**config.mk**
```make
export PLATFORM = asap7
export DESIGN_NAME = ls_dma_engine
export DESIGN_NICKNAME = d
export VERILOG_FILES = /design/src/rtl/defines_pkg.sv /design/src/rtl/dma_skid_fifo.sv /design/src/rtl/ls_dma_engine.sv
export SDC_FILE = /design/constraint.sdc
export NUM_CORES = 1
export LEC_CHECK = 0
export BUFFER_PORTS_ARGS = -buffer_cell BUFx4_ASAP7_75t_R
export CAP_MARGIN = 10
export CORE_MARGIN = 0.5
export CORE_UTILIZATION = 55
export CORNER = BC
export CTS_BUF_LIST = BUFx4_ASAP7_75t_R BUFx8_ASAP7_75t_R BUFx16f_ASAP7_75t_R
export CTS_CLUSTER_DIAMETER = 8
export DETAILED_ROUTE_END_ITERATION = 16
export GPL_TIMING_DRIVEN = 0
export PLACE_DENSITY = 0.93
export SYNTH_ARGS = -nofsm -noshare
export SYNTH_HDL_FRONTEND = slang
export SYNTH_SLANG_ARGS = --single-unit
```
**constraint.sdc**
```tcl
# times in ps, capacitances in fF
create_clock -name clk -period 720 [get_ports clk]
set_clock_uncertainty 20 [all_clocks]
set_input_delay 108 -clock clk [delete_from_list [all_inputs] [get_ports clk]]
set_output_delay 108 -clock clk [all_outputs]
set_load 0.5 [all_outputs]
```
**src/rtl/defines_pkg.sv**
```systemverilog
// Shared types and constants for the local-store DMA engine.
package defines_pkg;

  localparam int QW_BYTES     = 16;
  localparam int LS_BYTES_DEF = 262144;
  localparam int MAX_QW       = 1024;

  typedef enum logic { DIR_GET = 1'b0, DIR_PUT = 1'b1 } DmaDir;

  typedef enum logic [1:0] {
    ST_IDLE  = 2'd0,
    ST_GET   = 2'd1,
    ST_PUT   = 2'd2,
    ST_DRAIN = 2'd3
  } DmaState;

endpackage

```
**src/rtl/dma_skid_fifo.sv**
```systemverilog
// Two-entry valid/ready buffer between LS read returns and the PUT stream.
module dma_skid_fifo #(
  parameter int W = 128
) (
  input  logic         clk,
  input  logic         rst,
  input  logic         in_valid,
  output logic         in_ready,
  input  logic [W-1:0] in_data,
  output logic         out_valid,
  input  logic         out_ready,
  output logic [W-1:0] out_data,
  output logic [1:0]   count
);

  logic [1:0][W-1:0] mem;
  logic              wr_ptr, rd_ptr;
  logic              push, pop;

  assign in_ready  = (count != 2'd2);
  assign out_valid = (count != 2'd0);
  assign out_data  = mem[rd_ptr];
  assign push      = in_valid & in_ready;
  assign pop       = out_valid & out_ready;

  always_ff @(posedge clk) begin
    if (rst) begin
      wr_ptr <= 1'b0;
      rd_ptr <= 1'b0;
      count  <= 2'd0;
    end else begin
      if (push) begin
        mem[wr_ptr] <= in_data;
        wr_ptr      <= ~wr_ptr;
      end
      if (pop) rd_ptr <= ~rd_ptr;
      count <= count + {1'b0, push} - {1'b0, pop};
    end
  end

endmodule

```
**src/rtl/ls_dma_engine.sv**
```systemverilog
// Local-store DMA engine: GET streams quadwords into LS, PUT streams LS out
// through a skid buffer. Addresses wrap modulo LS_BYTES.
module ls_dma_engine
  import defines_pkg::*;
#(
  parameter int LEN_W    = 11,
  parameter int LS_BYTES = LS_BYTES_DEF
) (
  input  logic             clk,
  input  logic             rst,
  input  logic             cmd_valid,
  output logic             cmd_ready,
  input  logic             cmd_dir,
  input  logic [31:0]      cmd_ls_addr,
  input  logic [LEN_W-1:0] cmd_len,
  input  logic             in_valid,
  output logic             in_ready,
  input  logic [127:0]     in_data,
  output logic             out_valid,
  input  logic             out_ready,
  output logic [127:0]     out_data,
  output logic             ls_req,
  input  logic             ls_gnt,
  output logic [31:0]      ls_addr,
  output logic             ls_wr_en,
  output logic [127:0]     ls_data_wr,
  input  logic [127:0]     ls_data_rd,
  output logic             busy,
  output logic             done,
  output logic             err
);

  localparam logic [31:0] ADDR_MASK = 32'(LS_BYTES - 1);

  DmaState          state, state_nxt;
  logic [31:0]      addr;
  logic [LEN_W-1:0] cnt;
  logic             rd_pend, done_q, err_q;
  logic             cmd_fire, cmd_bad, wr_fire, rd_fire;

  logic             sk_ready, sk_valid, sk_pop;
  logic [127:0]     sk_data;
  logic [1:0]       sk_cnt;

  assign cmd_bad = (cmd_len == '0) || (32'(cmd_len) > 32'(MAX_QW)) ||
                   (cmd_ls_addr[3:0] != 4'h0);
  assign sk_pop  = sk_valid & out_ready;

  always_comb begin
    state_nxt = state;
    cmd_fire  = 1'b0;
    wr_fire   = 1'b0;
    rd_fire   = 1'b0;
    case (state)
      ST_IDLE: begin
        cmd_fire = cmd_valid;
        if (cmd_valid && !cmd_bad)
          state_nxt = (DmaDir'(cmd_dir) == DIR_PUT) ? ST_PUT : ST_GET;
      end
      ST_GET: begin
        wr_fire = in_valid & ls_gnt;
        if (wr_fire && cnt == LEN_W'(1)) state_nxt = ST_IDLE;
      end
      ST_PUT: begin
        // In-flight read plus buffered data never exceeds the skid depth.
        rd_fire = ls_gnt && sk_ready && (({1'b0, rd_pend} + sk_cnt) < 2'd2);
        if (rd_fire && cnt == LEN_W'(1)) state_nxt = ST_DRAIN;
      end
      ST_DRAIN: begin
        if (!rd_pend && sk_cnt == 2'd1 && sk_pop) state_nxt = ST_IDLE;
      end
      default: state_nxt = ST_IDLE;
    endcase
  end

  always_ff @(posedge clk) begin
    if (rst) begin
      state   <= ST_IDLE;
      addr    <= '0;
      cnt     <= '0;
      rd_pend <= 1'b0;
      done_q  <= 1'b0;
      err_q   <= 1'b0;
    end else begin
      state   <= state_nxt;
      rd_pend <= rd_fire;
      err_q   <= cmd_fire & cmd_bad;
      done_q  <= (state != ST_IDLE) && (state_nxt == ST_IDLE);
      if (cmd_fire && !cmd_bad) begin
        addr <= cmd_ls_addr & ADDR_MASK;
        cnt  <= cmd_len;
      end else if (wr_fire || rd_fire) begin
        addr <= (addr + 32'(QW_BYTES)) & ADDR_MASK;
        cnt  <= cnt - LEN_W'(1);
      end
    end
  end

  dma_skid_fifo #(.W(128)) u_skid (
    .clk      (clk),
    .rst      (rst),
    .in_valid (rd_pend),
    .in_ready (sk_ready),
    .in_data  (ls_data_rd),
    .out_valid(sk_valid),
    .out_ready(out_ready),
    .out_data (sk_data),
    .count    (sk_cnt)
  );

  // Everything is forced low while rst is held, even before the state clears.
  assign busy       = (state != ST_IDLE) & ~rst;
  assign cmd_ready  = (state == ST_IDLE) & ~rst;
  assign done       = done_q & ~rst;
  assign err        = err_q & ~rst;
  assign ls_req     = busy;
  assign ls_addr    = busy ? addr : '0;
  assign in_ready   = (state == ST_GET) & ls_gnt & ~rst;
  assign ls_wr_en   = wr_fire & ~rst;
  assign ls_data_wr = ((state == ST_GET) && !rst) ? in_data : '0;
  assign out_valid  = sk_valid & ~rst;
  assign out_data   = out_valid ? sk_data : '0;

endmodule

```
# Word level (Yosys, flattened, before mapping)

Cells that the tools add are included.

$add $sub $neg: 5
Order comparisons: 5
Equal/unequal tests: 6
Mux-type cells: 21
Bitwise logic cells: 15
Reductions and logical operators: 25

Operators with widths:

| kind                    | count |
|---|---|
| $mux W128               | 5 |
| $bwmux W256             | 1 |
| $demux W128 S1          | 1 |
| $mux W18                | 3 |
| $mux W11                | 2 |
| $add A18 B5 Y18 const B | 1 |
| $and A1 B1 Y1           | 12 |
| $eq A11 B1 Y1 const B   | 1 |
| $gt A11 B11 Y1 const B  | 1 |
| $logic_and A1 B1 Y1     | 11 |
| $logic_not A11 Y1       | 1 |
| $sub A11 B1 Y11 const B | 1 |
| $mux W2                 | 5 |
| $pmux W2 S4             | 1 |
| $reduce_bool A2 Y1      | 3 |
| $eq A2 B1 Y1 const B    | 2 |
| $eq A2 B2 Y1 const B    | 2 |
| $logic_not A2 Y1        | 2 |
| $lt A1 B2 Y1 const B    | 2 |
| $reduce_bool A4 Y1      | 1 |
| $logic_not A1 Y1        | 3 |
| $logic_or A1 B1 Y1      | 3 |
| $mux W1                 | 3 |
| $not A1 Y1              | 3 |
| 7 further kinds         | 7 |

Bits in registers: 294
Output and inout bits: 296
Word-level logic and storage cells: 88

# Logic depth before layout (Yosys ltp)

Gate-level depths: netlist of run 1.

Word-level depth: 9
Gate-level depth with buffers: 9
Depth with buffers taken out: 6

# Hierarchy

From an unflattened synthesis of run 1, not the netlist that was laid out.

Cells, all modules: 1849
Area total of the unflattened synthesis: 222.112 µm²

By module, submodules not included:

| module        | times used | cells each | area each (µm²) | seq. area each (µm²) |
|---|---|---|---|---|
| dma_skid_fifo | 1          | 1301       | 167.291         | 75.816 |
| ls_dma_engine | 1          | 548        | 54.821          | 8.748 |

# Worst setup path after synthesis of run 1

OpenSTA, ideal clock, no wires.

Path type: input-to-output
Start: input rst
End: output ls_data_wr[100]
Arrival: 230.4 ps
Slack: 361.6 ps
Cell stages on the path: 6
Buffers on the path: 3
Cells stage by stage: BUFx2 > INVx1 > AND3x1 > BUFx2 > BUFx2 > AND2x2

Word-level cells in the longest chain between the ends: 3

RTL lines:

| element             | line                 | RTL |
|---|---|---|
| start, declared     | ls_dma_engine.sv:10  | `input logic rst,` |
| $logic_not A1 Y1    | ls_dma_engine.sv:120 | `assign ls_data_wr = ((state == ST_GET) && !rst) ? in_data : '0;` |
| $logic_and A1 B1 Y1 | ls_dma_engine.sv:120 |  |
| $mux W128           | ls_dma_engine.sv:120 |  |
| end, declared       | ls_dma_engine.sv:26  | `output logic [127:0] ls_data_wr,` |

Every way passes these cells.

# Worst setup path after layout of run 1

Start: input rst
End: output ls_data_wr[58]

The elaborated chain is that of the path after synthesis.

==> results of run 1 <==
flip-flops by register name, summed over array words and instances (netlist names):
name,flops
err_q,1
cnt,11
u_skid.rd_ptr,1
done_q,1
u_skid.count,2
addr,14
rd_pend,1
state,2
u_skid.wr_ptr,1
u_skid.mem,256
final timing paths:
kind	start	end	slack (ps)	cells after the start
max reg2reg	u_skid.count[1]	u_skid.mem[12]	465	9
min	cnt[5]	cnt[5]	27	2
max	rst	ls_data_wr[58]	310	7
min reg2reg	cnt[5]	cnt[5]	27	2
worst reg2reg max path, delay by kind of cell, from the launching register on:
kind | cells | stage delay [ps]
and+or+nand+nor | 2 | 33
buffers and inverters | 5 | 106
AOI/OAI and AO/OA | 2 | 42
DFF | 1 | 50
cells in the final DEF, fill, tap and decap left out, types with 6 or more instances in the layout:
| cell type | netlist | routed |
|---|---|---|
| OR4x1 | 6 | 6 |
| XNOR2x2 | 9 | 9 |
| AND3x1 | 23 | 23 |
| OR3x1 | 7 | 7 |
| NAND2x1 | 132 | 132 |
| BUFx4 | 0 | 582 |
| OA211x2 | 132 | 132 |
| DFFHQNx1 | 290 | 290 |
| NOR2x1 | 287 | 287 |
| AO32x1 | 9 | 9 |
| INVx1 | 150 | 150 |
| AND2x2 | 142 | 142 |
| BUFx2 | 119 | 119 |
| BUFx8 | 0 | 37 |
| BUFx3 | 31 | 31 |
| TIELOx1 | 1 | 18 |
| AO21x1 | 276 | 276 |
| OA21x2 | 13 | 13 |
| AND4x1 | 7 | 7 |
per-stage QoR:
stage / utilization / hold slack, ps
finish: 0.7490 / 26.87
global route: 0.7490 / 29.32
CTS: 0.7490 / 26.39
detailed placement: 0.7254 / 26.09
global placement: 0.7254 / 25.44
floorplan: - / 24.45
routing by layer:
metal	track usage	wire length [um]	vias to the layer above
M4	0.1186	1251	390
M7	0	0	-
M2	0.3684	1844	8880
M5	0.05868	378	4
M6	0	0	0
M1	-	-	6666
M3	0.3660	3003	1632
logic make-up (layout without fill, tap and decap cells):
kind of cell / count (synthesis) / after routing / share of synthesized area
other cells: 1 / 18 / 0.0002139
compound gates: 446 / 446 / 0.2154
simple gates: 626 / 626 / 0.2722
buf+inv: 302 / 925 / 0.08920
xor+xnor: 12 / 12 / 0.009412
flops: 290 / 290 / 0.4135
area by class of cell:
cell class,instances,area (um2)
Buffer,152,11.68
Clock buffer,52,8.223
Clock inverter,3,0.4666
Fill cell,1885,92.50
Inverter,150,6.561
Multi-Input combinational cell,1084,101.6
Sequential cell,290,84.56
Tap cell,142,4.141
Tie cell,18,0.7873
Timing Repair Buffer,568,57.97
report_power, final:
group	total [uW]	leakage [uW]	switching [uW]	internal, uW
Clock	507	0.00722	215	291
Sequential	674	0.0380	23.3	650
Combinational	134	0.157	43.2	90.7
==> impl_results.md, run 1 <==
- Worst-Skew Late Latency: 69 ps
- Via density: about 7
- Fraction of registers with async set/reset: 0
- Post-Synthesis Cells: between 1500 and 2000
- Fraction of layout cells with a size suffix above 1: 0.4704
- Vias in the first global route: approximately 16000
- Hold/Removal Path Class: reg -> reg
- Critical Path AT: between 200 and 300 ps
- Power per cell area: approximately 4800 mW/mm2
- PnR Total Power: roughly 1300 uW
- Gates resized, CTS repair: 0
- CTS sink cnt: 290
- Slowest-stage cell, CP: AND3x1
- Global route total overflow: 0
- Routability cong.: roughly 0.7
- DIE AREA: approximately 400 um2
- Setup ws final: 309.9 ps
- Post-DP HPWL: between 5000 and 6000 um
- Max-cap check violation count: 0
- Post-CTS Setup Inserts: 0
- Final setup violation count: 0
- First-pass DRT Iterations: 4
- Area Overhead vs Synth: 34.99%
- Core area: 368.5 um2
- Worst-path fanout max: 10
- Setup crit end kind: output pin
- Post-synthesis sequential area ratio: 0.4135
- DIE WIDTH: a little over 20 um
- DR WL/cell: 2.634 um
- Finished Cell Area: approximately 280 um2
- Synth cell count leaders: DFFHQNx1 (290), NOR2x1 (287), AO21x1 (276)
- Via count: 17570
- First-pass GRT wire length: a little over 9000 um
- Worst slew pin tran: 46.68 ps
- # port buffers: ~570
- Cell repeated most along the worst path: BUFx2
- Final Max Slew Viols: 0
- Outcome: completed
- Final ANT Viol Nets: 0
- Most used DFF post-synth: DFFHQNx1
- Post-synth top area share: 0.4135
- Nets: roughly 2600
- I/O pin cnt: roughly 600
- FF+latch count, synth: 290
- Largest net degree at the start of global routing: 12
- Clk slew on worst S/H paths: around 12 ps
- H-tree lvl count: 2
- Clock Path Buffers: 3
- CP Data Required Time: roughly 600 ps
- Total Routing Usage GR: 0.1853
- TritonCTS clock tree: built
- Starting Density: 0.5549
- Leakage: approximately 0.20 uW
- DP Cell Count: roughly 2400
- Final hold vios: 0
- Warnings from Yosys: 1
- Dpl ws: between 300 and 400 ps
- Peak Freq: between 2000 and 2500 MHz
- Critical path type: in -> out
- Most frequent cell after synthesis: DFFHQNx1
- Mapped Avg Cell Area: approximately 0.12 um2
- Buf/Inv on CP: 5
- VDD IR-drop max: approximately 0.0017 V
- Top cell family by delay on the critical path: buffers and inverters
- # DRC: 0
- Startpoint Class: input port
- DP Area: between 200 and 300 um2
- Largest cells by area after synthesis: DFFHQNx1 (41%), NOR2x1 (12%), AO21x1 (12%), OA211x2 (7.5%), AND2x2 (6.1%)
- Crit-path cells: BUFx2 > INVx1 > AND3x1 > BUFx2 > BUFx2 > AND2x2 > BUFx4
- Post-synth cell types: 34
- FP Rows: between 70 and 80
- DRT Wirelength: about 6500 um
- Diodes inserted: 0
- First DRT Iteration DRCs: 300
- Crit-path max cell delay: 28 ps
- RSZ-0062 raised after global routing: no
- Cell taking the most area after synthesis: DFFHQNx1
- TNS Setup: 0 ps
- Final period util: 0.5695
- CTS Root Cell: BUFx4
- Mapped Area: ~200 um2
- Layout Cells excl Fill: 2459
- Relative slew slack: 0.8541
- CTS Buf Count: 35
- Die H: 20.28 um
- CTS hold repair buffers: 0
- Tmin final: 410.1 ps
No activity file was read; power rests on OpenSTA's default activity.
==> run 2, diff against run 1 <==
- CORE_UTILIZATION: 55 -> 46
- PLACE_DENSITY: 0.93 -> 0.83
- clock period: 720 -> 370 ps (I/O delays scaled with it)
==> impl_results.md, run 2 (synthesis results as in run 1) <==
- Outcome: completed
- Final Max Slew Viols: 0 (unchanged)
- FP Rows: 77 (+8.5%)
- # port buffers: 568 (unchanged)
- Routed wl M4: 902 um (-28%)
- Slowest-stage cell, CP: DFFHQNx1
- First DRT Iteration DRCs: 281 (-6.3%)
- CTS Root Cell: BUFx4
- I/O pin cnt: 602 (unchanged)
- Global route total overflow: 0 (unchanged)
- Buf/Inv on CP: 4 (-1)
- Area Overhead vs Synth: 46.27%
- Core area: 436.7 um2 (+19%)
- Largest register FFs: 256 (unchanged)
- DIE WIDTH: 22.08 um (+8.9%)
- First-pass GRT wire length: 9386 um (+0.40%)
- Vias in the first global route: 17910 (+8.5%)
- Worst-path fanout max: 10 (unchanged)
- Post-DP HPWL: 4733 um (-11%)
- R2r setup slk: 116 ps (-349 ps)
- Max-cap check violation count: 0 (unchanged)
- DP Area: 267.7 um2 (+0.13%)
- Peak Freq: roughly 2900 MHz
- Worst R2R End: u_skid.mem[111]
- Diodes inserted: 0 (unchanged)
- DR WL M3: 3112 um (+3.6%)
- Cell repeated most along the worst path: BUFx2
- Power per cell area: 8964 mW/mm2 (+88%)
- Tmin final: around 350 ps
- Largest net degree at the start of global routing: 12 (unchanged)
- Starting Density: 0.4682 (-0.08664)
- R2R Path Start: u_skid.count[1]
- Critical path type: reg -> out
- TNS Setup: 0 ps (unchanged)
- Worst-Skew Late Latency: 72 ps (+3 ps)
- DIE AREA: 487.7 um2 (+19%)
- Hold/Removal Path Class: in -> reg
- Clock Path Buffers: 3 (unchanged)
- First-pass DRT Iterations: 4 (unchanged)
- VDD IR-drop max: 0.006184 V (+260%)
- Clk slew on worst S/H paths: 12 ps (about the same)
- Gates resized, CTS repair: 0 (unchanged)
- Finished Cell Area: 299.1 um2 (+8.4%)
- Biggest regs: u_skid.mem x256, addr x14, cnt x11
- Crit-path max cell delay: 50 ps (+22 ps)
- RSZ-0062 raised after global routing: no
- CTS hold repair buffers: 291 (+291)
- Crit-path cells: INVx1 > OA21x2 > BUFx2 > BUFx2 > OA211x2 > BUFx4
- Most common cell after layout, fill and taps aside: BUFx4
- DRT Wirelength: 6319 um (-2.5%)
- Critical Path AT: 273 ps (-9 ps)
- H-tree lvl count: 2 (unchanged)
- CTS Buf Count: 36 (+2.9%)
- CTS sink cnt: 290 (unchanged)
- Startpoint Class: flop
- Top cell family by delay on the critical path: buffers and inverters
- Post-CTS Setup Inserts: 0 (unchanged)
- Final ANT Viol Nets: 0 (unchanged)
- Hold Path Origin: ls_data_rd[22]
- Worst reg2reg path depth: 9 (unchanged)
- Largest Register: u_skid.mem
- Hold path cells: 4 (+2)
- Die H: 22.08 um (+8.9%)
- Nets: 2912 (+12%)
- CP Data Required Time: 295 ps (-297 ps)
- Wire length on M2: 2014 um (+9.2%)
- Leakage: 0.2164 uW (+6.8%)
- Via density: 6.748 (-5.6%)
- TritonCTS clock tree: built
- Final hold vios: 0 (unchanged)
- Final setup violation count: 0 (unchanged)
- Fraction of layout cells with a size suffix above 1: 0.5333 (+0.06285)
- Total Routing Usage GR: 0.1523 (-0.03302)
- Relative slew slack: 0.8533 (-0.0008790)
- # DRC: 0 (unchanged)
- Worst slew pin tran: 46.96 ps (+0.2813 ps)
- Commonest non-fill, non-tap cells in the layout: BUFx4 (583), BUFx2 (425), DFFHQNx1 (290)
- Via count: 18780 (+6.9%)
- Routability cong.: 0.6588 (-5.8%)
- DR WL/cell: 2.271 um (-14%)
- Final period util: 0.9430
- Setup crit end kind: output pin
- Hold EP: u_skid.mem[150]
[run 2: cell types whose count changed in the layout (fill, tap and decap cells not counted), sizes merged]
cell     change
BUF        +309
INV          +4
CKINVDC      -1
[run 2: per-stage QoR]
step | utilization | hold slack, ps | cells | total power (uW) | setup WS, ps
6_report | 0.6849 | 5.330 | 2783 | 2681 | 21.08
5_1_grt | 0.6849 | 0.08871 | 2783 | 2739 | 4.632
4_1_cts | 0.6824 | 0.6248 | 2768 | 2678 | 17.37
3_5_place_dp | 0.6130 | 26.44 | 2416 | 1606 | 66.43
3_3_place_gp | 0.6130 | 25.44 | 2416 | 1602 | 68.65
2_1_floorplan | - | 24.45 | 1694 | 1468 | 116.6
[run 2: cell type report]
class                   count  area (um2)
fillers                  2031       137.6
multi-input cells        1084       101.6
flip-flops and latches    290       84.56
repair buffers            874       80.28
plain buffers             152       11.68
clock buffers              55       8.675
inverters                 150       6.561
well taps                 154       4.491
tie cells                  18      0.7873
clock inverters             6      0.4228
[run 2: where the power goes]
group          switching, uW  internal (uW)  leakage, uW
Sequential              45.1           1270       0.0380
Combinational            104            230        0.171
Clock                    438            599      0.00768
Total                    587           2090        0.216
[run 2: worst min-delay path, stage by stage]
cell    delay (ps)
BUFx2           10
BUFx4           17
BUFx2           13
AO21x1          15
[run 2: routing by layer]
layer  track usage  part of all wire
M4         0.06807              0.14
M5         0.04168             0.046
M2          0.3105              0.32
M3          0.3223              0.49
M6               0           0.00016
M7               0                 0
[run 2: worst max-delay path by stage]
| stage | from | end | slack, ps | cells past startpoint |
|---|---|---|---|---|
| 2_1_floorplan | rst | ls_data_wr[100] | 117 | 6 |
| 3_3_place_gp | rst | out_data[43] | 69 | 7 |
| 3_5_place_dp | rst | out_data[42] | 66 | 7 |
| 4_1_cts | u_skid.count[1] | out_data[42] | 17 | 6 |
| 5_1_grt | u_skid.count[1] | out_data[42] | 5 | 6 |
| 6_report | u_skid.count[1] | out_data[43] | 21 | 6 |
==> run 3, diff against run 2 <==
- CORE_ASPECT_RATIO: not set -> 1.5
==> impl_results.md, run 3 (synthesis results as in run 1) <==
- Startpoint Class: flop
- Most common cell after layout, fill and taps aside: BUFx4
- Relative slew slack: 0.8416 (-0.01166)
- Vias in the first global route: 17750 (-0.87%)
- Largest Register: u_skid.mem
- DIE WIDTH: 18.21 um (-18%)
- Die H: 26.82 um (+21%)
- Power per cell area: 8519 mW/mm2 (-5.0%)
- Final period util: 0.9403 (-0.002718)
- Fraction of layout cells with a size suffix above 1: 0.5224 (-0.01090)
- Final hold vios: 0 (unchanged)
- Via density: 6.871 (+1.8%)
- Worst-Skew Late Latency: 66 ps (-6 ps)
- R2r setup slk: 112 ps (-4 ps)
- Largest net degree at the start of global routing: 29 (+17)
- Hold/Removal Path Class: in -> reg
- Fill count: 2007 (-1.2%)
- DR WL/cell: 2.399 um (+5.7%)
- Sequential standard cell area: 84.56 um2 (unchanged)
- Worst R2R End: u_skid.mem[58]
- Clock Path Buffers: 3 (unchanged)
- Max-cap check violation count: 0 (unchanged)
- Layout Cells excl Fill: 2759 (-0.86%)
- TritonCTS clock tree: built
- Critical Path AT: 272 ps (about the same)
- Area Overhead vs Synth: 44.83%
- Routability cong.: 0.7173 (+8.9%)
- Final ANT Viol Nets: 0 (unchanged)
- First-pass DRT Iterations: 5 (+1)
- Hold Path Origin: ls_data_rd[36]
- VDD IR-drop max: 0.004444 V (-28%)
- CP Data Required Time: 295 ps (about the same)
- Critical path type: reg -> out
- R2R Path Start: u_skid.count[1]
- # port buffers: 568 (unchanged)
- H-tree lvl count: 1 (-1)
- Core area: 440.5 um2 (+0.86%)
- First-pass GRT wire length: 9546 um (+1.7%)
- Nets: 2865 (-1.6%)
- Multi-input combinational cell area: 101.6 um2 (unchanged)
- # DRC: 0 (unchanged)
- CTS sink cnt: 290 (unchanged)
- Setup crit end kind: output pin
- Hold path cells: 3 (-1)
- Leakage: 0.2139 uW (-1.2%)
- DP Cell Count: 2452 (+1.5%)
- Final setup violation count: 0 (unchanged)
- Post-CTS Setup Inserts: 0 (unchanged)
- Clk slew on worst S/H paths: 17 ps (+5 ps)
- Tmin final: 347.9 ps (-1.006 ps)
- Peak Freq: 2874 MHz (+0.29%)
- Outcome: completed
- Diodes inserted: 0 (unchanged)
- CTS Root Cell: BUFx8
- DIE AREA: 488.5 um2 (+0.18%)
- Biggest regs: u_skid.mem x256, addr x14, cnt x11
- Total Routing Usage GR: 0.1552 (+0.002880)
- Largest register FFs: 256 (unchanged)
- Worst-path fanout max: 10 (unchanged)
- DRT Wirelength: 6620 um (+4.8%)
- I/O pin cnt: 602 (unchanged)
- CTS Buf Count: 16 (-56%)
- Via count: 18960 (+0.94%)
- Commonest non-fill, non-tap cells in the layout: BUFx4 (568), BUFx2 (398), DFFHQNx1 (290)
- Worst slew pin tran: 50.69 ps (+3.733 ps)
- RSZ-0062 raised after global routing: no
- Gates resized, CTS repair: 0 (unchanged)
- Post-DP HPWL: 5024 um (+6.2%)
- TNS Setup: 0 ps (unchanged)
- Final Max Slew Viols: 0 (unchanged)
- Global route total overflow: 0 (unchanged)
- Starting Density: 0.4642 (-0.003983)
- First DRT Iteration DRCs: 307 (+9.3%)
- FP Rows: 95 (+23%)
- Hold EP: u_skid.mem[164]
- Worst reg2reg path depth: 9 (unchanged)
- CTS hold repair buffers: 234 (-20%)
-- run 3: cell count changes in the layout (fill, tap and decap cells not counted), sizes merged --
| cell | delta |
|---|---|
| CKINVDC | +3 |
| BUF | -63 |
-- run 3: layer usage --
metal  GRT usage  vias up  wire (um)
M1             -     7178          -
M4       0.07357      357       1062
M2        0.3130     9614       1967
M5       0.05342       18        378
M3        0.3173     1781       3185
M7             0        -          5
M6      0.004552       10         21
-- run 3: worst max-delay path by stage --
stage	startpoint	end	slack, ps	cells past startpoint
2_1_floorplan	rst	ls_data_wr[100]	117	6
3_3_place_gp	rst	out_data[28]	63	7
3_5_place_dp	rst	out_data[28]	65	7
4_1_cts	u_skid.count[1]	out_data[28]	22	6
5_1_grt	u_skid.count[1]	out_data[28]	10	6
6_report	u_skid.count[1]	out_data[30]	22	6
-- run 3: report_power, final --
group          internal [uW]  switching (uW)
Clock                    440             448
Sequential              1260            46.0
Combinational            225             105
Total                   1920             598
-- run 3: per-stage QoR --
step	instance area [um2]	hold WS [ps]	utilization	total power (uW)	setup WS [ps]
detailed placement	268.7	26.23	0.6101	1606	65.24
global route	296.2	0.2403	0.6724	2568	10.30
floorplan	205.2	24.45	-	1468	116.6
finish	296.2	0.7571	0.6724	2523	22.08
global placement	268.7	25.24	0.6101	1602	62.64
CTS	292.9	0.0009992	0.6649	2510	21.82
-- run 3: final cells by class --
cell class                      count  area share
Clock buffer                       19     0.01861
Tap cell                          190     0.01871
Sequential cell                   290      0.2855
Buffer                            152     0.03943
Clock inverter                      9    0.005317
Multi-Input combinational cell   1084      0.3432
Tie cell                           18    0.002658
Timing Repair Buffer              847      0.2644
Inverter                          150     0.02215
-- run 3: critical path, cell delays in order, from the launching register on --
cell and delay (ps):
DFFHQNx1 51, INVx1 19, OA21x2 23, BUFx2 24
BUFx2 31, OA211x2 31, BUFx4 19
